**src/rtl/pcie_rd_req_splitter_if.sv**
```systemverilog
// Bundle of the three handshake channels around the read-request splitter.
//  s_desc_* : DMA read descriptors in (valid/ready)
//  m_tcq_*  : chunk requests out to the PCIe requester, plus chunk completions back
//  m_done_* : in-order descriptor completion reports out
// modport slave  = splitter view, modport master = descriptor source / requester / done sink view.
interface pcie_rd_req_splitter_if #(
  parameter int LOCAL_ADDR_WIDTH  = 17,
  parameter int REMOTE_ADDR_WIDTH = 32,
  parameter int REQUEST_LEN_BITS  = 9,
  parameter int DESC_LEN_BITS     = 20,
  parameter int MEM_TAG           = 4,
  parameter int DATA_BITS         = 4,
  parameter int ID_WIDTH          = 8
);
  logic                                    s_desc_valid;
  logic                                    s_desc_ready;
  logic [LOCAL_ADDR_WIDTH-DATA_BITS-1:0]   s_desc_laddr;
  logic [REMOTE_ADDR_WIDTH-DATA_BITS-1:0]  s_desc_raddr;
  logic [DESC_LEN_BITS-DATA_BITS-1:0]      s_desc_len;
  logic [ID_WIDTH-1:0]                     s_desc_id;

  logic                                    m_tcq_valid;
  logic                                    m_tcq_ready;
  logic [LOCAL_ADDR_WIDTH-DATA_BITS-1:0]   m_tcq_laddr;
  logic [REMOTE_ADDR_WIDTH-DATA_BITS-1:0]  m_tcq_raddr;
  logic [REQUEST_LEN_BITS-DATA_BITS-1:0]   m_tcq_length;
  logic [MEM_TAG-1:0]                      m_tcq_tag;
  logic                                    m_tcq_cvalid;
  logic                                    m_tcq_cready;
  logic [MEM_TAG-1:0]                      m_tcq_ctag;

  logic                                    m_done_valid;
  logic                                    m_done_ready;
  logic [ID_WIDTH-1:0]                     m_done_id;

  modport slave (
    input  s_desc_valid, s_desc_laddr, s_desc_raddr, s_desc_len, s_desc_id,
    output s_desc_ready,
    output m_tcq_valid, m_tcq_laddr, m_tcq_raddr, m_tcq_length, m_tcq_tag, m_tcq_cready,
    input  m_tcq_ready, m_tcq_cvalid, m_tcq_ctag,
    output m_done_valid, m_done_id,
    input  m_done_ready
  );

  modport master (
    output s_desc_valid, s_desc_laddr, s_desc_raddr, s_desc_len, s_desc_id,
    input  s_desc_ready,
    input  m_tcq_valid, m_tcq_laddr, m_tcq_raddr, m_tcq_length, m_tcq_tag, m_tcq_cready,
    output m_tcq_ready, m_tcq_cvalid, m_tcq_ctag,
    input  m_done_valid, m_done_id,
    output m_done_ready
  );
endinterface

```
**src/rtl/pcie_rd_req_splitter.sv**
```systemverilog
// Splits DMA read descriptors into MemRd chunks for the PCIe read requester.
// Chunk size is the minimum of the words left, the MRRS, the requester length cap and the
// distance to the next 4KB remote boundary. Each chunk takes the lowest free tag; tags are
// returned by completions, and each descriptor (held in a slot ring) is reported done in order.
// Ports:
//  clk, rst               clock, synchronous active-high reset
//  cfg_max_read_req_i     MRRS code 0=128B..5=4096B (6,7 behave as 5)
//  bus                    splitter side of pcie_rd_req_splitter_if (desc in, chunks out, cpl in, done out)
//  stat_busy_tags_o       number of outstanding tags
//  stat_spurious_o        completions seen on a non-busy tag (wraps)
module pcie_rd_req_splitter #(
  parameter int LOCAL_ADDR_WIDTH  = 17,
  parameter int REMOTE_ADDR_WIDTH = 32,
  parameter int REQUEST_LEN_BITS  = 9,
  parameter int DESC_LEN_BITS     = 20,
  parameter int MEM_TAG           = 4,
  parameter int DATA_BITS         = 4,
  parameter int SLOT_BITS         = 2,
  parameter int ID_WIDTH          = 8
) (
  input  logic                clk,
  input  logic                rst,
  input  logic [2:0]          cfg_max_read_req_i,
  pcie_rd_req_splitter_if.slave bus,
  output logic [MEM_TAG:0]    stat_busy_tags_o,
  output logic [15:0]         stat_spurious_o
);
  localparam int LW    = LOCAL_ADDR_WIDTH - DATA_BITS;
  localparam int RW    = REMOTE_ADDR_WIDTH - DATA_BITS;
  localparam int NW    = DESC_LEN_BITS - DATA_BITS + 1;  // words-left counter, holds len+1
  localparam int CW    = REQUEST_LEN_BITS - DATA_BITS;
  localparam int BW    = 12 - DATA_BITS;                 // word-offset bits inside a 4KB page
  localparam int NTAG  = 1 << MEM_TAG;
  localparam int NSLOT = 1 << SLOT_BITS;

  localparam logic [NW-1:0]      LIM_CAP = NW'(2**CW);
  localparam logic [NW-1:0]      PAGE_W  = NW'(2**BW);
  localparam logic [MEM_TAG:0]   CNT_ONE = (MEM_TAG+1)'(1);
  localparam logic [SLOT_BITS-1:0] PTR_ONE = SLOT_BITS'(1);

  localparam logic [0:0] ST_IDLE  = 1'b0;
  localparam logic [0:0] ST_SPLIT = 1'b1;

  logic [0:0]                        fsm_q, fsm_d;
  logic [LW-1:0]                     laddr_q, laddr_d;
  logic [RW-1:0]                     raddr_q, raddr_d;
  logic [NW-1:0]                     left_q, left_d;

  logic                              tcq_valid_q, tcq_valid_d;
  logic [LW-1:0]                     tcq_laddr_q, tcq_laddr_d;
  logic [RW-1:0]                     tcq_raddr_q, tcq_raddr_d;
  logic [CW-1:0]                     tcq_len_q, tcq_len_d;
  logic [MEM_TAG-1:0]                tcq_tag_q, tcq_tag_d;

  logic [NTAG-1:0]                   busy_q, busy_d;
  logic [NTAG-1:0][SLOT_BITS-1:0]    tag_slot_q, tag_slot_d;
  logic [MEM_TAG:0]                  busy_cnt_q, busy_cnt_d;

  logic [NSLOT-1:0]                  slot_used_q, slot_used_d;
  logic [NSLOT-1:0]                  slot_issued_q, slot_issued_d;
  logic [NSLOT-1:0][MEM_TAG:0]       slot_cnt_q, slot_cnt_d;
  logic [NSLOT-1:0][ID_WIDTH-1:0]    slot_id_q, slot_id_d;
  logic [SLOT_BITS-1:0]              head_q, head_d, tail_q, tail_d;

  logic                              done_valid_q, done_valid_d;
  logic [15:0]                       spur_q, spur_d;

  logic                              desc_ready, desc_fire, done_fire, issue, cpl_ok;
  logic                              tag_avail;
  logic [MEM_TAG-1:0]                free_tag;
  logic [SLOT_BITS-1:0]              cpl_slot;
  logic [2:0]                        mrrs_code;
  logic [NW-1:0]                     lim_mrrs, lim_bnd, n;

  always_comb begin
    // lowest-index free tag, from the registered bitmap so a freed tag waits one cycle
    tag_avail = 1'b0;
    free_tag  = '0;
    for (int t = NTAG-1; t >= 0; t--) begin
      if (!busy_q[t]) begin
        tag_avail = 1'b1;
        free_tag  = MEM_TAG'(t);
      end
    end

    mrrs_code = (cfg_max_read_req_i > 3'd5) ? 3'd5 : cfg_max_read_req_i;
    lim_mrrs  = NW'((32'd128 << mrrs_code) >> DATA_BITS);
    lim_bnd   = PAGE_W - NW'(raddr_q[BW-1:0]);
    n = left_q;
    if (lim_mrrs < n) n = lim_mrrs;
    if (LIM_CAP  < n) n = LIM_CAP;
    if (lim_bnd  < n) n = lim_bnd;

    desc_ready = (fsm_q == ST_IDLE) && !slot_used_q[tail_q];
    desc_fire  = bus.s_desc_valid && desc_ready;
    done_fire  = done_valid_q && bus.m_done_ready;
    issue      = (fsm_q == ST_SPLIT) && tag_avail && (!tcq_valid_q || bus.m_tcq_ready);
    cpl_ok     = bus.m_tcq_cvalid && busy_q[bus.m_tcq_ctag];
    cpl_slot   = tag_slot_q[bus.m_tcq_ctag];

    fsm_d         = fsm_q;
    laddr_d       = laddr_q;
    raddr_d       = raddr_q;
    left_d        = left_q;
    tcq_valid_d   = tcq_valid_q;
    tcq_laddr_d   = tcq_laddr_q;
    tcq_raddr_d   = tcq_raddr_q;
    tcq_len_d     = tcq_len_q;
    tcq_tag_d     = tcq_tag_q;
    busy_d        = busy_q;
    tag_slot_d    = tag_slot_q;
    busy_cnt_d    = busy_cnt_q;
    slot_used_d   = slot_used_q;
    slot_issued_d = slot_issued_q;
    slot_cnt_d    = slot_cnt_q;
    slot_id_d     = slot_id_q;
    head_d        = head_q;
    tail_d        = tail_q;
    spur_d        = spur_q;

    if (desc_fire) begin
      fsm_d                 = ST_SPLIT;
      laddr_d               = bus.s_desc_laddr;
      raddr_d               = bus.s_desc_raddr;
      left_d                = {1'b0, bus.s_desc_len} + NW'(1);
      slot_used_d[tail_q]   = 1'b1;
      slot_issued_d[tail_q] = 1'b0;
      slot_id_d[tail_q]     = bus.s_desc_id;
    end

    if (issue) begin
      tcq_valid_d          = 1'b1;
      tcq_laddr_d          = laddr_q;
      tcq_raddr_d          = raddr_q;
      tcq_len_d            = CW'(n - NW'(1));
      tcq_tag_d            = free_tag;
      busy_d[free_tag]     = 1'b1;
      tag_slot_d[free_tag] = tail_q;
      laddr_d              = laddr_q + LW'(n);
      raddr_d              = raddr_q + RW'(n);
      left_d               = left_q - n;
      if (left_q == n) begin
        slot_issued_d[tail_q] = 1'b1;
        tail_d                = tail_q + PTR_ONE;
        fsm_d                 = ST_IDLE;
      end
    end else if (bus.m_tcq_ready) begin
      tcq_valid_d = 1'b0;
    end

    // the completing tag is busy and the issued tag was free, so they never collide
    if (cpl_ok)                 busy_d[bus.m_tcq_ctag] = 1'b0;
    else if (bus.m_tcq_cvalid)  spur_d = spur_q + 16'd1;

    for (int s = 0; s < NSLOT; s++) begin
      if (issue  && tail_q   == SLOT_BITS'(s)) slot_cnt_d[s] = slot_cnt_d[s] + CNT_ONE;
      if (cpl_ok && cpl_slot == SLOT_BITS'(s)) slot_cnt_d[s] = slot_cnt_d[s] - CNT_ONE;
    end
    if (issue)  busy_cnt_d = busy_cnt_d + CNT_ONE;
    if (cpl_ok) busy_cnt_d = busy_cnt_d - CNT_ONE;

    if (done_fire) begin
      slot_used_d[head_q]   = 1'b0;
      slot_issued_d[head_q] = 1'b0;
      head_d                = head_q + PTR_ONE;
    end

    // evaluated on next-state values so a just-retired slot never re-reports
    done_valid_d = slot_issued_d[head_d] && (slot_cnt_d[head_d] == '0);
  end

  always_ff @(posedge clk) begin
    if (rst) begin
      fsm_q         <= ST_IDLE;
      laddr_q       <= '0;
      raddr_q       <= '0;
      left_q        <= '0;
      tcq_valid_q   <= 1'b0;
      tcq_laddr_q   <= '0;
      tcq_raddr_q   <= '0;
      tcq_len_q     <= '0;
      tcq_tag_q     <= '0;
      busy_q        <= '0;
      tag_slot_q    <= '0;
      busy_cnt_q    <= '0;
      slot_used_q   <= '0;
      slot_issued_q <= '0;
      slot_cnt_q    <= '0;
      slot_id_q     <= '0;
      head_q        <= '0;
      tail_q        <= '0;
      done_valid_q  <= 1'b0;
      spur_q        <= '0;
    end else begin
      fsm_q         <= fsm_d;
      laddr_q       <= laddr_d;
      raddr_q       <= raddr_d;
      left_q        <= left_d;
      tcq_valid_q   <= tcq_valid_d;
      tcq_laddr_q   <= tcq_laddr_d;
      tcq_raddr_q   <= tcq_raddr_d;
      tcq_len_q     <= tcq_len_d;
      tcq_tag_q     <= tcq_tag_d;
      busy_q        <= busy_d;
      tag_slot_q    <= tag_slot_d;
      busy_cnt_q    <= busy_cnt_d;
      slot_used_q   <= slot_used_d;
      slot_issued_q <= slot_issued_d;
      slot_cnt_q    <= slot_cnt_d;
      slot_id_q     <= slot_id_d;
      head_q        <= head_d;
      tail_q        <= tail_d;
      done_valid_q  <= done_valid_d;
      spur_q        <= spur_d;
    end
  end

  assign bus.s_desc_ready  = desc_ready;
  assign bus.m_tcq_valid   = tcq_valid_q;
  assign bus.m_tcq_laddr   = tcq_laddr_q;
  assign bus.m_tcq_raddr   = tcq_raddr_q;
  assign bus.m_tcq_length  = tcq_len_q;
  assign bus.m_tcq_tag     = tcq_tag_q;
  assign bus.m_tcq_cready  = 1'b1;
  assign bus.m_done_valid  = done_valid_q;
  assign bus.m_done_id     = slot_id_q[head_q];
  assign stat_busy_tags_o  = busy_cnt_q;
  assign stat_spurious_o   = spur_q;
endmodule
```
**src/flat_wrapper.sv**
```systemverilog
// flat-port wrapper written by rule: the top's interface ports become plain ports
module pcie_rd_req_splitter_flat 
#(
  parameter int LOCAL_ADDR_WIDTH  = 17,
  parameter int REMOTE_ADDR_WIDTH = 32,
  parameter int REQUEST_LEN_BITS  = 9,
  parameter int DESC_LEN_BITS     = 20,
  parameter int MEM_TAG           = 4,
  parameter int DATA_BITS         = 4,
  parameter int SLOT_BITS         = 2,
  parameter int ID_WIDTH          = 8
)
  (clk, rst, cfg_max_read_req_i, stat_busy_tags_o, stat_spurious_o, bus_s_desc_valid, bus_s_desc_laddr, bus_s_desc_raddr, bus_s_desc_len, bus_s_desc_id, bus_s_desc_ready, bus_m_tcq_valid, bus_m_tcq_laddr, bus_m_tcq_raddr, bus_m_tcq_length, bus_m_tcq_tag, bus_m_tcq_cready, bus_m_tcq_ready, bus_m_tcq_cvalid, bus_m_tcq_ctag, bus_m_done_valid, bus_m_done_id, bus_m_done_ready);
  pcie_rd_req_splitter_if #(.LOCAL_ADDR_WIDTH(LOCAL_ADDR_WIDTH), .REMOTE_ADDR_WIDTH(REMOTE_ADDR_WIDTH), .REQUEST_LEN_BITS(REQUEST_LEN_BITS), .DESC_LEN_BITS(DESC_LEN_BITS), .MEM_TAG(MEM_TAG), .DATA_BITS(DATA_BITS), .ID_WIDTH(ID_WIDTH)) bus_i ();
  input  logic clk;
  input  logic rst;
  input  logic [2:0] cfg_max_read_req_i;
  output logic [MEM_TAG:0] stat_busy_tags_o;
  output logic [15:0] stat_spurious_o;
  input wire logic [$bits(bus_i.s_desc_valid)-1:0] bus_s_desc_valid;
  input wire logic [$bits(bus_i.s_desc_laddr)-1:0] bus_s_desc_laddr;
  input wire logic [$bits(bus_i.s_desc_raddr)-1:0] bus_s_desc_raddr;
  input wire logic [$bits(bus_i.s_desc_len)-1:0] bus_s_desc_len;
  input wire logic [$bits(bus_i.s_desc_id)-1:0] bus_s_desc_id;
  output wire logic [$bits(bus_i.s_desc_ready)-1:0] bus_s_desc_ready;
  output wire logic [$bits(bus_i.m_tcq_valid)-1:0] bus_m_tcq_valid;
  output wire logic [$bits(bus_i.m_tcq_laddr)-1:0] bus_m_tcq_laddr;
  output wire logic [$bits(bus_i.m_tcq_raddr)-1:0] bus_m_tcq_raddr;
  output wire logic [$bits(bus_i.m_tcq_length)-1:0] bus_m_tcq_length;
  output wire logic [$bits(bus_i.m_tcq_tag)-1:0] bus_m_tcq_tag;
  output wire logic [$bits(bus_i.m_tcq_cready)-1:0] bus_m_tcq_cready;
  input wire logic [$bits(bus_i.m_tcq_ready)-1:0] bus_m_tcq_ready;
  input wire logic [$bits(bus_i.m_tcq_cvalid)-1:0] bus_m_tcq_cvalid;
  input wire logic [$bits(bus_i.m_tcq_ctag)-1:0] bus_m_tcq_ctag;
  output wire logic [$bits(bus_i.m_done_valid)-1:0] bus_m_done_valid;
  output wire logic [$bits(bus_i.m_done_id)-1:0] bus_m_done_id;
  input wire logic [$bits(bus_i.m_done_ready)-1:0] bus_m_done_ready;
  assign bus_i.s_desc_valid = bus_s_desc_valid;
  assign bus_i.s_desc_laddr = bus_s_desc_laddr;
  assign bus_i.s_desc_raddr = bus_s_desc_raddr;
  assign bus_i.s_desc_len = bus_s_desc_len;
  assign bus_i.s_desc_id = bus_s_desc_id;
  assign bus_s_desc_ready = bus_i.s_desc_ready;
  assign bus_m_tcq_valid = bus_i.m_tcq_valid;
  assign bus_m_tcq_laddr = bus_i.m_tcq_laddr;
  assign bus_m_tcq_raddr = bus_i.m_tcq_raddr;
  assign bus_m_tcq_length = bus_i.m_tcq_length;
  assign bus_m_tcq_tag = bus_i.m_tcq_tag;
  assign bus_m_tcq_cready = bus_i.m_tcq_cready;
  assign bus_i.m_tcq_ready = bus_m_tcq_ready;
  assign bus_i.m_tcq_cvalid = bus_m_tcq_cvalid;
  assign bus_i.m_tcq_ctag = bus_m_tcq_ctag;
  assign bus_m_done_valid = bus_i.m_done_valid;
  assign bus_m_done_id = bus_i.m_done_id;
  assign bus_i.m_done_ready = bus_m_done_ready;
  pcie_rd_req_splitter #(.LOCAL_ADDR_WIDTH(LOCAL_ADDR_WIDTH), .REMOTE_ADDR_WIDTH(REMOTE_ADDR_WIDTH), .REQUEST_LEN_BITS(REQUEST_LEN_BITS), .DESC_LEN_BITS(DESC_LEN_BITS), .MEM_TAG(MEM_TAG), .DATA_BITS(DATA_BITS), .SLOT_BITS(SLOT_BITS), .ID_WIDTH(ID_WIDTH)) u_core (.clk(clk), .rst(rst), .cfg_max_read_req_i(cfg_max_read_req_i), .bus(bus_i), .stat_busy_tags_o(stat_busy_tags_o), .stat_spurious_o(stat_spurious_o));
endmodule
```
**config.mk**
```make
export PLATFORM = asap7
export DESIGN_NAME = pcie_rd_req_splitter_flat
export DESIGN_NICKNAME = d
export VERILOG_FILES = /design/src/rtl/pcie_rd_req_splitter_if.sv /design/src/rtl/pcie_rd_req_splitter.sv /design/src/flat_wrapper.sv
export SDC_FILE = /design/constraint.sdc
export NUM_CORES = 1
export LEC_CHECK = 0
export BUFFER_PORTS_ARGS = -buffer_cell BUFx3_ASAP7_75t_R
export CORE_ASPECT_RATIO = 0.7
export CORE_MARGIN = 0.5
export CORE_UTILIZATION = 30
export CORNER = BC
export CTS_BUF_LIST = BUFx8_ASAP7_75t_R
export DETAILED_ROUTE_END_ITERATION = 8
export PLACE_DENSITY = 0.56
export SETUP_SLACK_MARGIN = 5.0
export SYNTH_ARGS = -nofsm -noshare
export SYNTH_HDL_FRONTEND = slang
export SYNTH_SLANG_ARGS = --single-unit
```
**constraint.sdc**
```tcl
# times in ps, capacitances in fF
create_clock -name clk -period 561 [get_ports clk]
set_clock_uncertainty 20 [all_clocks]
set_input_delay 112.2 -clock clk [delete_from_list [all_inputs] [get_ports clk]]
set_output_delay 112.2 -clock clk [all_outputs]
set_load 0.5 [all_outputs]
```
# ---- Yosys cells after proc, flatten, opt, wreduce, memory -nomap -nowiden
# Index checks and enable logic that the tools add are counted.
dict set report totals {
  mem_bits_ro 0
  latchBits 0
  reg_bits 244
  wordCells 214
  in_bits 78
  mem_count 0
  ramBits 0
}
dict set report op_classes {
  n_eq_ne 7
  magnitude_cmp 13
  n_reduce_logical 29
  multipliers 0
  n_shift 1
  addsub 19
  bitwise_logic 12
  div 0
  mux 92
}
# op count
set ops {}
lappend ops {{$mux 4} 22}
lappend ops {{$mux 17} 5}
lappend ops {{$bwmux 32} 2}
lappend ops {{$mux 28} 2}
lappend ops {{$mux 5} 11}
lappend ops {{$lt 17x17->1} 2}
lappend ops {{$mux 16} 2}
lappend ops {{$sub 5x1->5 const B} 6}
lappend ops {{$add 28x17->28} 1}
lappend ops {{$mux 1} 28}
lappend ops {{$mux 13} 2}
lappend ops {{$add 5x1->5 const B} 5}
lappend ops {{$shl 8x3->21 const A} 1}
lappend ops {{$logic_and 1x1->1} 19}
lappend ops {{$add 16x1->17 const B} 1}
lappend ops {{$eq 17x17->1} 1}
lappend ops {{$lt 6x17->1 const A} 1}
lappend ops {{$sub 17x17->17} 1}
lappend ops {{$add 16x1->16 const B} 1}
lappend ops {{$and 16x16->16} 1}
lappend ops {{$bmux 8 s2} 1}
lappend ops {{$demux 8 s2} 1}
lappend ops {{$mux 8} 2}
lappend ops {{$not 16->16} 1}
lappend ops {{other kinds (30)} 54}

# ---- Logic depth before layout (Yosys ltp)
# Gate-level depths: netlist (run 1).
dict set report depth {
  depth_word 26
  ltp_mapped 24
  depth_no_buf 19
}

# ---- Worst setup path before layout (run 1)
# No wires, ideal clock.
dict set report synth_path {
  path_type {input port to flip-flop}
  from {in cfg_max_read_req_i[0]}
  to {reg u_core.raddr_q[18]}
  required_ps 525.9
  n_path_buf 4
  stages 23
  t_arrival_ps 577.2
  path_slack_ps -51.3
  path_cell_list {BUFx6f > INVx2 > AND2x4 > MAJx2 > OA22x2 > OR2x2 > AO32x1 > OA221x2 > AO221x1 > BUFx3 > OA211x2 > AOI21x1 > INVx1 > FAx1 > OR2x2 > OA31x2 > AO221x1 > AO21x1 > BUFx3 > BUFx3 > OA21x2 > OA21x2 > OA21x2}
}
dict set report synth_between {
  elab_chain_len 11
}
# item line_no
set synth_lines {}
lappend synth_lines {{from (decl)} flat_wrapper.sv:17} ;# input logic [2:0] cfg_max_read_req_i;
lappend synth_lines {{$gt 3x3->1} pcie_rd_req_splitter.sv:86} ;# mrrs_code = (cfg_max_read_req_i > 3'd5) ? 3'd5 : cfg_max_read_req_i;
lappend synth_lines {{$mux 3 *} pcie_rd_req_splitter.sv:86}
lappend synth_lines {{$shl 8x3->21 *} pcie_rd_req_splitter.sv:87} ;# lim_mrrs = NW'((32'd128 << mrrs_code) >> DATA_BITS);
lappend synth_lines {{$lt 17x17->1} pcie_rd_req_splitter.sv:90} ;# if (lim_mrrs < n) n = lim_mrrs;
lappend synth_lines {{$mux 17 *} pcie_rd_req_splitter.sv:90}
lappend synth_lines {{$lt 6x17->1} pcie_rd_req_splitter.sv:91} ;# if (LIM_CAP < n) n = LIM_CAP;
lappend synth_lines {{$mux 17 *} pcie_rd_req_splitter.sv:91}
lappend synth_lines {{$lt 17x17->1} pcie_rd_req_splitter.sv:92} ;# if (lim_bnd < n) n = lim_bnd;
lappend synth_lines {{$mux 17 *} pcie_rd_req_splitter.sv:92}
lappend synth_lines {{$add 28x17->28 *} pcie_rd_req_splitter.sv:140} ;# raddr_d = raddr_q + RW'(n);
lappend synth_lines {{$mux 28 *} pcie_rd_req_splitter.sv:131} ;# if (issue) begin
lappend synth_lines {{to (signal assigned)} pcie_rd_req_splitter.sv:197} ;# raddr_q <= raddr_d;
lappend synth_lines {{to (decl)} pcie_rd_req_splitter.sv:46} ;# logic [RW-1:0] raddr_q, raddr_d;
# Every way passes the cells marked *; elsewhere a longest branch is shown, timed or not.
# A chain may end at the register's enable or synchronous reset.

# ---- Final worst setup path (run 1)
dict set report layout_path {
  from {reg u_core.left_q[12]}
  to {reg u_core.laddr_q[9]}
}
dict set report layout_between {
  elab_chain_len 8
}
# item line_no
set layout_lines {}
lappend layout_lines {{from (decl)} pcie_rd_req_splitter.sv:47} ;# logic [NW-1:0] left_q, left_d;
lappend layout_lines {{from (signal assigned)} pcie_rd_req_splitter.sv:198} ;# left_q <= left_d;
lappend layout_lines {{$lt 17x17->1} pcie_rd_req_splitter.sv:90}
lappend layout_lines {{$mux 17 *} pcie_rd_req_splitter.sv:90}
lappend layout_lines {{$lt 6x17->1} pcie_rd_req_splitter.sv:91}
lappend layout_lines {{$mux 17 *} pcie_rd_req_splitter.sv:91}
lappend layout_lines {{$lt 17x17->1} pcie_rd_req_splitter.sv:92}
lappend layout_lines {{$mux 17 *} pcie_rd_req_splitter.sv:92}
lappend layout_lines {{$add 13x13->13 *} pcie_rd_req_splitter.sv:139} ;# laddr_d = laddr_q + LW'(n);
lappend layout_lines {{$mux 13 *} pcie_rd_req_splitter.sv:131}
lappend layout_lines {{to (signal assigned)} pcie_rd_req_splitter.sv:196} ;# laddr_q <= laddr_d;
lappend layout_lines {{to (decl)} pcie_rd_req_splitter.sv:45} ;# logic [LW-1:0] laddr_q, laddr_d;
# Marks and branches as above.

==> flow_summary.ini, run 1 <==
[worst_setup_path]
slowest_stage = DFFHQNx1
cp_cell_sequence = AND5x2 > AND3x1 > OA211x2 > AND3x1 > OA21x2 > AO21x1 > OA221x2 > AOI221x1 > AO21x2 > BUFx3 > OR3x4 > AO33x2 > BUFx3 > AO222x2 > OA31x2 > OR4x1 > AOI221x1
reg2reg_to = u_core.laddr_q[9]
r2r-start = u_core.left_q[12]
crit_fanout = 12
max_stage_delay_ps = 55
worst-path-buf-inv = 2
path_class = flop to flop
crit_family = compound AO/OA/AOI/OAI gates
crit_path_end_kind = flop
cp_data_arrival_time_ps = 565
required_ps = 594
r2r_cells = 17
reg2reg_slack_ps = 29
start_kind = flop

[grt]
track_usage_pct = 8.51
grt_max_degree = 120
grt_pass1_wl_um = 8730
grt-ovfl-total = 0
first_global_vias = 15700

[yosys]
synth_top_area_cell = DFFHQNx1
synthArstFlopShare_pct = 0
synth_common_cells = DFFHQNx1, INVx1, OA211x2
synth_nets = 1879
syn_area_um2 = 224
ys.flop_type = DFFHQNx1
yosys_register_bits = 244
yosysSeqAreaShare_pct = 31.7
synth_top_area_share_pct = 31.7
syn-mean-instance-area_um2 = 0.125
yosysMostFrequentCell = DFFHQNx1
yosysUniqueCellTypes = 58
ys_warn_count = 1
synth_cells = 1797
synth_area_leaders = DFFHQNx1, OA211x2, NAND2x1, AO21x1, INVx1

[place]
pre_cts_ws_ps = -29.6
placed_cells = 2110
place_hpwl_um = 4130
place.port_buffers = 159
place_congestion = 0.595

[detailed_routing]
via_count = 17500
via_per_inst = 8.09
m4_length_um = 609
drt_iter0_markers = 390
drc = 0
routed_wirelength_um = 5860
wl_per_cell_um = 2.71
dr.pass1.iters = 4
routed-wl-m3_um = 2500
route.antenna.remaining_nets = 0
wl_m2_um = 2630

[floorplan]
row_count = 84
die_w_um = 33.7
start_util_pct = 30.3
chipHeight_um = 23.9
num_io_pins = 161
core_area_um2 = 740
dieArea_um2 = 804

[min_path]
whs_path_depth = 1
hp-class = flop to flop
hp-start = u_core.slot_used_q[2]
hold_end = u_core.slot_used_q[2]

[final_layout]
final_cells = 2162
syn_to_final_growth_pct = 10.5
final_util_pct = 33.5
drive_gt1_share_pct = 38.7
fillers = 3423
nets = 2013
num_antenna_cells = 0

[sta]
period_share_pct = 94.8
finalHoldViolations = 0
fin_ws_ps = 29.2
maxSlewHeadroom_pct = 42.5
finalSetupViolations = 0
rsz0062_at_grt = no
max_freq_ghz = 1.88
period_minus_slack_ps = 532
finalSetupTns_ps = 0
finalMaxSlewViolations = 0
hold_ws_ps = 16.8
tightest_slew_ps = 184

[clocking]
cts_buffers = 29
clock_path_buffers = 3
cts-hold-fix-buffers = 0
cts_tree = done
ctsResizeCount = 0
clk_pin_slew_ps = 13
clock_latency_ps = 68
cts-root-buf = BUFx8
cts.sinks = 244
post-cts-setup-buffers = 0
h-tree-depth = 1

[run]
cap_violations = 0

[pwr]
ir_worst_vdd_v = 0.00241
power_density_nw_per_um2 = 7450
leakage_nw = 165

[status]
status = finished clean
cell usage in the layout, fill, tap and decap left out, drive strengths merged, types with 4 or more instances in the layout:
master / n
AO22: 6
AND5: 10
AOI22: 4
OA21: 72
AO211: 8
OA31: 17
AND4: 19
XOR2: 19
INV: 230
OAI21: 24
AO221: 36
NAND2: 135
DFFHQN: 244
AOI211: 19
AO21: 131
XNOR2: 53
OA22: 4
OA211: 168
OA221: 4
AND2: 64
FA: 4
MAJ: 7
OR3: 69
OR2: 44
NOR2: 69
OR4: 31
OR5: 6
OAI22: 6
AOI21: 33
BUF: 266
AO32: 33
NOR3: 13
AND3: 89
power by group:
group	switching [mW]	internal [mW]
sequential	0.0445	0.724
combinational	0.267	0.263
clock	0.258	0.290
flip-flops by register name, summed over array words and instances (netlist names), 13 cells and up:
name                    count
u_core.bus.m_tcq_laddr     13
u_core.laddr_q             13
u_core.left_q              17
u_core.stat_spurious_o     16
u_core.busy_q              16
u_core.slot_id_q           32
u_core.tag_slot_q          32
u_core.bus.m_tcq_raddr     28
u_core.slot_cnt_q          20
u_core.raddr_q             28
routing by layer:
layer	part of all wire, %	global-route usage [%]
M7	0	0
M6	0	0
M5	1.9	1.11
M4	10	2.97
M3	43	15.2
M2	45	22.2
stage by stage:
stage               power, mW  cell area [um2]
floorplan                1.21              225
global placement         1.31              241
detailed placement       1.32              241
CTS                      1.85              248
global route             1.90              248
finish                   1.85              248
worst reg2reg max path, delay by kind of cell (launching register included):
family | cells | stage delay (ps)
DFF | 1 | 55
buffers and inverters | 2 | 38
and+or+nand+nor | 5 | 148
AOI/OAI and AO/OA | 10 | 258
area by class of cell:
| type | count | area, um2 | share of cell area [%] |
|---|---|---|---|
| Inverter | 214 | 9.52 | 3.84 |
| Multi-Input combinational cell | 1210 | 133 | 53.7 |
| Timing Repair Buffer | 231 | 20.8 | 8.41 |
| Sequential cell | 244 | 71.2 | 28.7 |
| Tie cell | 1 | 0.0437 | 0.0176 |
| Clock inverter | 16 | 0.904 | 0.365 |
| Clock buffer | 35 | 6.12 | 2.47 |
| Tap cell | 211 | 6.15 | 2.48 |
cell families (layout without fill, tap and decap cells):
kind of cell / after synthesis / after routing / share of synthesized area (%)
xor+xnor: 72 / 72 / 5.15
compound gates: 575 / 575 / 30.7
buf+inv: 342 / 496 / 8.90
fa+ha+maj: 11 / 11 / 0.774
other cells: 1 / 1 / 0.0195
flops: 244 / 244 / 31.7
simple gates: 552 / 552 / 22.8
worst max path at each step:
| stage | from | end | slack, ps | cells after the start |
|---|---|---|---|---|
| after CTS | u_core.left_q[14] | u_core.laddr_q[9] | 35 | 17 |
| after detailed placement | cfg_max_read_req_i[2] | u_core.laddr_q[7] | -30 | 18 |
| after floorplan | cfg_max_read_req_i[0] | u_core.raddr_q[18] | -28 | 23 |
| final | u_core.left_q[12] | u_core.laddr_q[9] | 29 | 17 |
| after global placement | cfg_max_read_req_i[2] | u_core.laddr_q[6] | -23 | 21 |
| after global routing | u_core.left_q[12] | u_core.raddr_q[19] | 16 | 19 |
Power figures use the tool's default switching activity.
==> inputs of run 2 (changes only) <==
--- a/config.mk
+++ b/config.mk
@@ -12,6 +12,7 @@
 export CORNER = BC
 export CTS_BUF_LIST = BUFx8_ASAP7_75t_R
 export DETAILED_ROUTE_END_ITERATION = 8
+export MAX_ROUTING_LAYER = M5
 export PLACE_DENSITY = 0.56
 export SETUP_SLACK_MARGIN = 5.0
 export SYNTH_ARGS = -nofsm -noshare
==> constraint.sdc (replaced) <==
# times in ps, capacitances in fF
create_clock -name clk -period 561 [get_ports clk]
set_clock_uncertainty 20 [all_clocks]
set_input_delay 56.1 -clock clk [delete_from_list [all_inputs] [get_ports clk]]
set_output_delay 56.1 -clock clk [all_outputs]
set_load 0.5 [all_outputs]
==> run 2 against run 1 <==
  * First-iteration DRC count is 14% higher
  * Clock power decreased by 4.4%
  * Non-clock buffer count grew 20
  * Sequential share of layout area about the same
  * Worst hold slack worse by 13 ps
  * Utilization about the same
  * Cell count is 0.88% higher
  * Critical path type unchanged
  * Combinational power about the same
  * Critical endpoint is now u_core.raddr_q[19]
  * Fmax shrank 1.7%
==> flow_summary.ini, run 2 (synthesis gave the netlist of run 1 again) <==
[status]
status = finished clean

[sta]
finalHoldViolations = 0
period_share_pct = 96.4
max_freq_ghz = 1.85
rsz0062_at_grt = no
finalSetupTns_ps = 0
maxSlewHeadroom_pct = 45.6
finalMaxSlewViolations = 0
tightest_slew_ps = 174
period_minus_slack_ps = 541
finalSetupViolations = 0

[floorplan]
dieArea_um2 = 804
die_w_um = 33.7
num_io_pins = 161
start_util_pct = 30.3
core_area_um2 = 740
chipHeight_um = 23.9
row_count = 84

[place]
place_hpwl_um = 4180
place.port_buffers = 159
place_congestion = 0.645

[grt]
globalRoutem3Util_pct = 15.1
use_m4_pct = 3.16
grtUsagem2_pct = 22.3
top_usage_layer = M2
grt_pass1_wl_um = 8780
track_usage_pct = 11.1
first_global_vias = 15700
grt_max_degree = 83
grt-ovfl-total = 0

[worst_setup_path]
required_ps = 594
crit_path_end_kind = flop
start_kind = flop
crit_fanout = 14
path_class = flop to flop
cp_cell_sequence = AND5x2 > AND3x1 > OA211x2 > OAI21x1 > BUFx3 > AO21x1 > OA221x2 > NAND3x1 > AO21x2 > AOI21x1 > INVx2 > FAx1 > OR2x2 > OA31x2 > AO221x1 > AO21x1 > BUFx6f > OR4x1 > OR2x2 > AOI21x1
max_stage_delay_ps = 53
cp_data_arrival_time_ps = 574
slowest_stage = DFFHQNx1

[clocking]
clock_path_buffers = 3
clk_pin_slew_ps = 13
cts.sinks = 244
cts-root-buf = BUFx8
cts_buffers = 29
cts_tree = done
h-tree-depth = 1
post-cts-setup-buffers = 0
clock_latency_ps = 69

[detailed_routing]
route.antenna.remaining_nets = 0
dr.pass1.iters = 4
routed_wirelength_um = 5930
drt_iter0_markers = 445
via_per_inst = 8.15
via_count = 17800
routed-wl-m3_um = 2490
wl_per_cell_um = 2.72
drc = 0
wl_m2_um = 2650
m4_length_um = 659

[final_layout]
regArea_um2 = 71.2
largestRegisters = u_core.slot_id_q: 32 flops, u_core.tag_slot_q: 32 flops
syn_to_final_growth_pct = 10.5
multi_input_area_um2 = 133
nets = 2033
mostFrequentLayoutCells = DFFHQNx1, INVx1, BUFx3
final_common_cell = DFFHQNx1
fillers = 3475
num_antenna_cells = 0
drive_gt1_share_pct = 39.1

[pwr]
leakage_nw = 161
power_density_nw_per_um2 = 7350
ir_worst_vdd_v = 0.00285
power_mw = 1.82

[run]
cap_violations = 0

[min_path]
hp-class = input pin to flop
[run 2: cell types whose count changed in the layout (fill, tap and decap cells not counted), sizes merged]
cell	change
BUF	+18
INV	+1
[run 2: worst paths after layout]
check,start,end,slack (ps),cells after the start
worst max register to register,u_core.left_q[12],u_core.raddr_q[19],20,20
worst min register to register,u_core.slot_used_q[2],u_core.slot_used_q[2],17,1
worst min-delay path,rst,u_core.stat_spurious_o[6],4,3
worst max-delay path,u_core.left_q[12],u_core.raddr_q[19],20,20
[run 2: timing repair]
action / 4_1_cts / 5_1_grt
hold buffers: 63 / 0
endpoints found under the hold margin: 75 / 0
setup endpoints to repair: 0 / 1
gates resized for setup: 0 / 1
[run 2: stage by stage]
step                      util [%]  cells  area [um2]  hold WS [ps]  worst slack, ps
after floorplan                  -   1797         224          15.1             17.6
after global placement        32.0   2068         237          16.4             14.3
after detailed placement      32.0   2068         237          16.8             9.74
after CTS                     33.5   2181         248         0.384             24.2
after global routing          33.5   2181         248          2.01             6.08
final                         33.5   2181         248          4.26             20.1
[run 2: power by group]
group | leakage [nW] | total (mW) | switching, mW | internal [mW]
clock | 5.45 | 0.524 | 0.251 | 0.273
combinational | 116 | 0.530 | 0.269 | 0.262
sequential | 40.0 | 0.768 | 0.0441 | 0.724
[run 2: critical path, delay by kind of cell (launching register included)]
kind	cells	cell delay, ps
compound gates	10	221
fa+ha+maj	1	22
buf+inv	3	57
flops	1	52
simple gates	6	147
[run 2: layer usage]
layer | vias to the layer above | part of all wire [%]
M2 | 9821 | 45
M5 | 0 | 2.1
M1 | 6667 | -
M6 | 0 | 0
M3 | 1129 | 42
M4 | 164 | 11
M7 | - | 0
[run 2: area by class of cell]
type                            count  area share, %
Clock inverter                     17          0.353
Inverter                          214           3.83
Multi-Input combinational cell   1210           53.7
Clock buffer                       33           2.33
Tie cell                            1         0.0176
Sequential cell                   244           28.7
Timing Repair Buffer              251           8.54
Tap cell                          211           2.48
==> inputs of run 3 (changes only) <==
--- a/config.mk
+++ b/config.mk
@@ -7,10 +7,10 @@
 export LEC_CHECK = 0
 export BUFFER_PORTS_ARGS = -buffer_cell BUFx3_ASAP7_75t_R
 export CORE_ASPECT_RATIO = 0.7
-export CORE_MARGIN = 0.5
+export CORE_MARGIN = 1
 export CORE_UTILIZATION = 30
 export CORNER = BC
-export CTS_BUF_LIST = BUFx8_ASAP7_75t_R
+export CTS_BUF_LIST = BUFx16f_ASAP7_75t_R
 export DETAILED_ROUTE_END_ITERATION = 8
 export MAX_ROUTING_LAYER = M5
 export PLACE_DENSITY = 0.56
==> run 3 against run 2 <==
  * Global-route usage decreased by 0.71 points
  * Die area rose by 7.3%
  * Wire length barely moved
  * Power rose by 3.4%
  * Via count down 1.9%
  * Sequential share of layout area up 0.21 points
  * First-iteration DRC count rose by 6.5%
  * Clock power rose by 12%
  * Sequential power is essentially flat
  * Sequential cell count unchanged
  * Fmax down 0.98%
  * Setup slack lost 5.4 ps
  * Critical endpoint is now u_core.raddr_q[10]
==> flow_summary.ini, run 3 (synthesis gave the netlist of run 1 again) <==
[status]
status = finished clean

[clocking]
cts.sinks = 244
cts_tree = done
h-tree-depth = 1
cts_buffers = 16
clk_pin_slew_ps = 16
clock_path_buffers = 3
cts-root-buf = BUFx16f
clock_latency_ps = 58

[worst_setup_path]
cp_data_arrival_time_ps = 578
reg2reg_to = u_core.raddr_q[10]
r2r_cells = 19
max_stage_delay_ps = 52
reg2reg_slack_ps = 15
required_ps = 592
r2r-start = u_core.left_q[14]
start_kind = flop
path_class = flop to flop
crit_fanout = 16
crit_family = compound AO/OA/AOI/OAI gates
crit_path_end_kind = flop
worst-path-buf-inv = 2
cp_cell_sequence = AND5x2 > AND3x1 > OA211x2 > OAI21x1 > AO32x1 > OA221x2 > AO221x1 > OA211x2 > AOI21x1 > INVx2 > FAx1 > OR2x2 > OA31x2 > AO221x1 > AO21x1 > BUFx3 > NOR2x1 > AO32x1 > OA21x2
slowest_stage = DFFHQNx2

[grt]
track_usage_pct = 10.4
first_global_vias = 15600
grt_max_degree = 118
grt-ovfl-total = 0
grt_pass1_wl_um = 8840

[detailed_routing]
via_count = 17400
routed_wirelength_um = 5920
drc = 0
route.antenna.remaining_nets = 0
drt_iter0_markers = 474
via_per_inst = 8.20
wl_per_cell_um = 2.78
dr.pass1.iters = 4

[final_layout]
finalInstanceArea_um2 = 246
final_cells = 2128
num_antenna_cells = 0
mostFrequentLayoutCells = DFFHQNx1, INVx1, BUFx3
final_util_pct = 33.3
nets = 1990
largestRegisters = u_core.slot_id_q: 32 flops, u_core.tag_slot_q: 32 flops
syn_to_final_growth_pct = 9.74
drive_gt1_share_pct = 38.2
final_common_cell = DFFHQNx1

[min_path]
hp-class = input pin to flop
hold_end = u_core.laddr_q[2]
hp-start = bus_s_desc_laddr[2]
whs_path_depth = 3

[pwr]
power_mw = 1.88
p_comb_share_pct = 28.2
sw_frac_of_total_pct = 30.9
leakage_nw = 162
power_density_nw_per_um2 = 7650
clockPowerShare_pct = 31.2
power.internal_mw = 1.30
p_switching_mw = 0.582
ir_worst_vdd_v = 0.00431
pwr-share-seq_pct = 40.6

[sta]
rsz0062_at_grt = no
finalSetupTns_ps = 0
finalSetupViolations = 0
hold_ws_ps = 4.43
period_minus_slack_ps = 546
finalMaxSlewViolations = 0
max_freq_ghz = 1.83
tightest_slew_ps = 247
maxSlewHeadroom_pct = 22.7
period_share_pct = 97.4
fin_ws_ps = 14.7
finalHoldViolations = 0

[place]
pre_cts_ws_ps = -6.39
placed_cell_area_um2 = 237
place.port_buffers = 159
placed_cells = 2077
place_congestion = 0.655
place_hpwl_um = 4240

[floorplan]
chipHeight_um = 24.9
start_util_pct = 30.3
core_area_um2 = 740
die_w_um = 34.7
num_io_pins = 161
row_count = 84
dieArea_um2 = 863

[run]
cap_violations = 0
## run 3: changes by cell type in the layout (fill, tap and decap cells not counted), sizes merged
cell / change
BUF: -44
INV: -10
CKINVDC: +1
## run 3: worst min-delay path: cells and delay by family
kind	cells	cell delay, ps
compound gates	2	29
buf+inv	1	10
## run 3: worst max path at each step
stage	start	end	cells after the start
2_1_floorplan	cfg_max_read_req_i[0]	u_core.raddr_q[18]	23
3_3_place_gp	cfg_max_read_req_i[2]	u_core.raddr_q[22]	21
3_5_place_dp	cfg_max_read_req_i[2]	u_core.raddr_q[22]	21
4_1_cts	u_core.left_q[14]	u_core.raddr_q[22]	19
5_1_grt	u_core.left_q[14]	u_core.raddr_q[22]	19
6_report	u_core.left_q[14]	u_core.raddr_q[10]	19
## run 3: power groups by stage
stage | logic (mW) | clock network [mW] | registers (mW)
2_1_floorplan | 0.435 | 0 | 0.774
3_3_place_gp | 0.523 | 0 | 0.785
3_5_place_dp | 0.525 | 0 | 0.786
4_1_cts | 0.530 | 0.594 | 0.765
5_1_grt | 0.555 | 0.613 | 0.767
6_report | 0.531 | 0.588 | 0.765
## run 3: timing repair
item                                   in CTS  in global routing
setup endpoints to repair                   0                 11
hold buffers                               24                  0
setup buffers                               0                  0
gates resized for setup                     0                  3
endpoints found under the hold margin      44                  0
## run 3: final cells by class
class	count	area (um2)
Sequential cell	244	71.2
Clock inverter	8	0.933
Fill cell	3344	494
Tap cell	211	6.15
Multi-Input combinational cell	1210	133
Clock buffer	19	6.09
Timing Repair Buffer	221	19.0
Inverter	214	9.49
Tie cell	1	0.0437
## run 3: per-layer routing
metal | wire length (um) | track usage [%] | part of all wire (%)
M4 | 622 | 2.66 | 10
M3 | 2510 | 14.2 | 42
M7 | 0 | - | 0
M6 | 0 | - | 0
M5 | 136 | 1.11 | 2.3
M2 | 2660 | 21.0 | 45
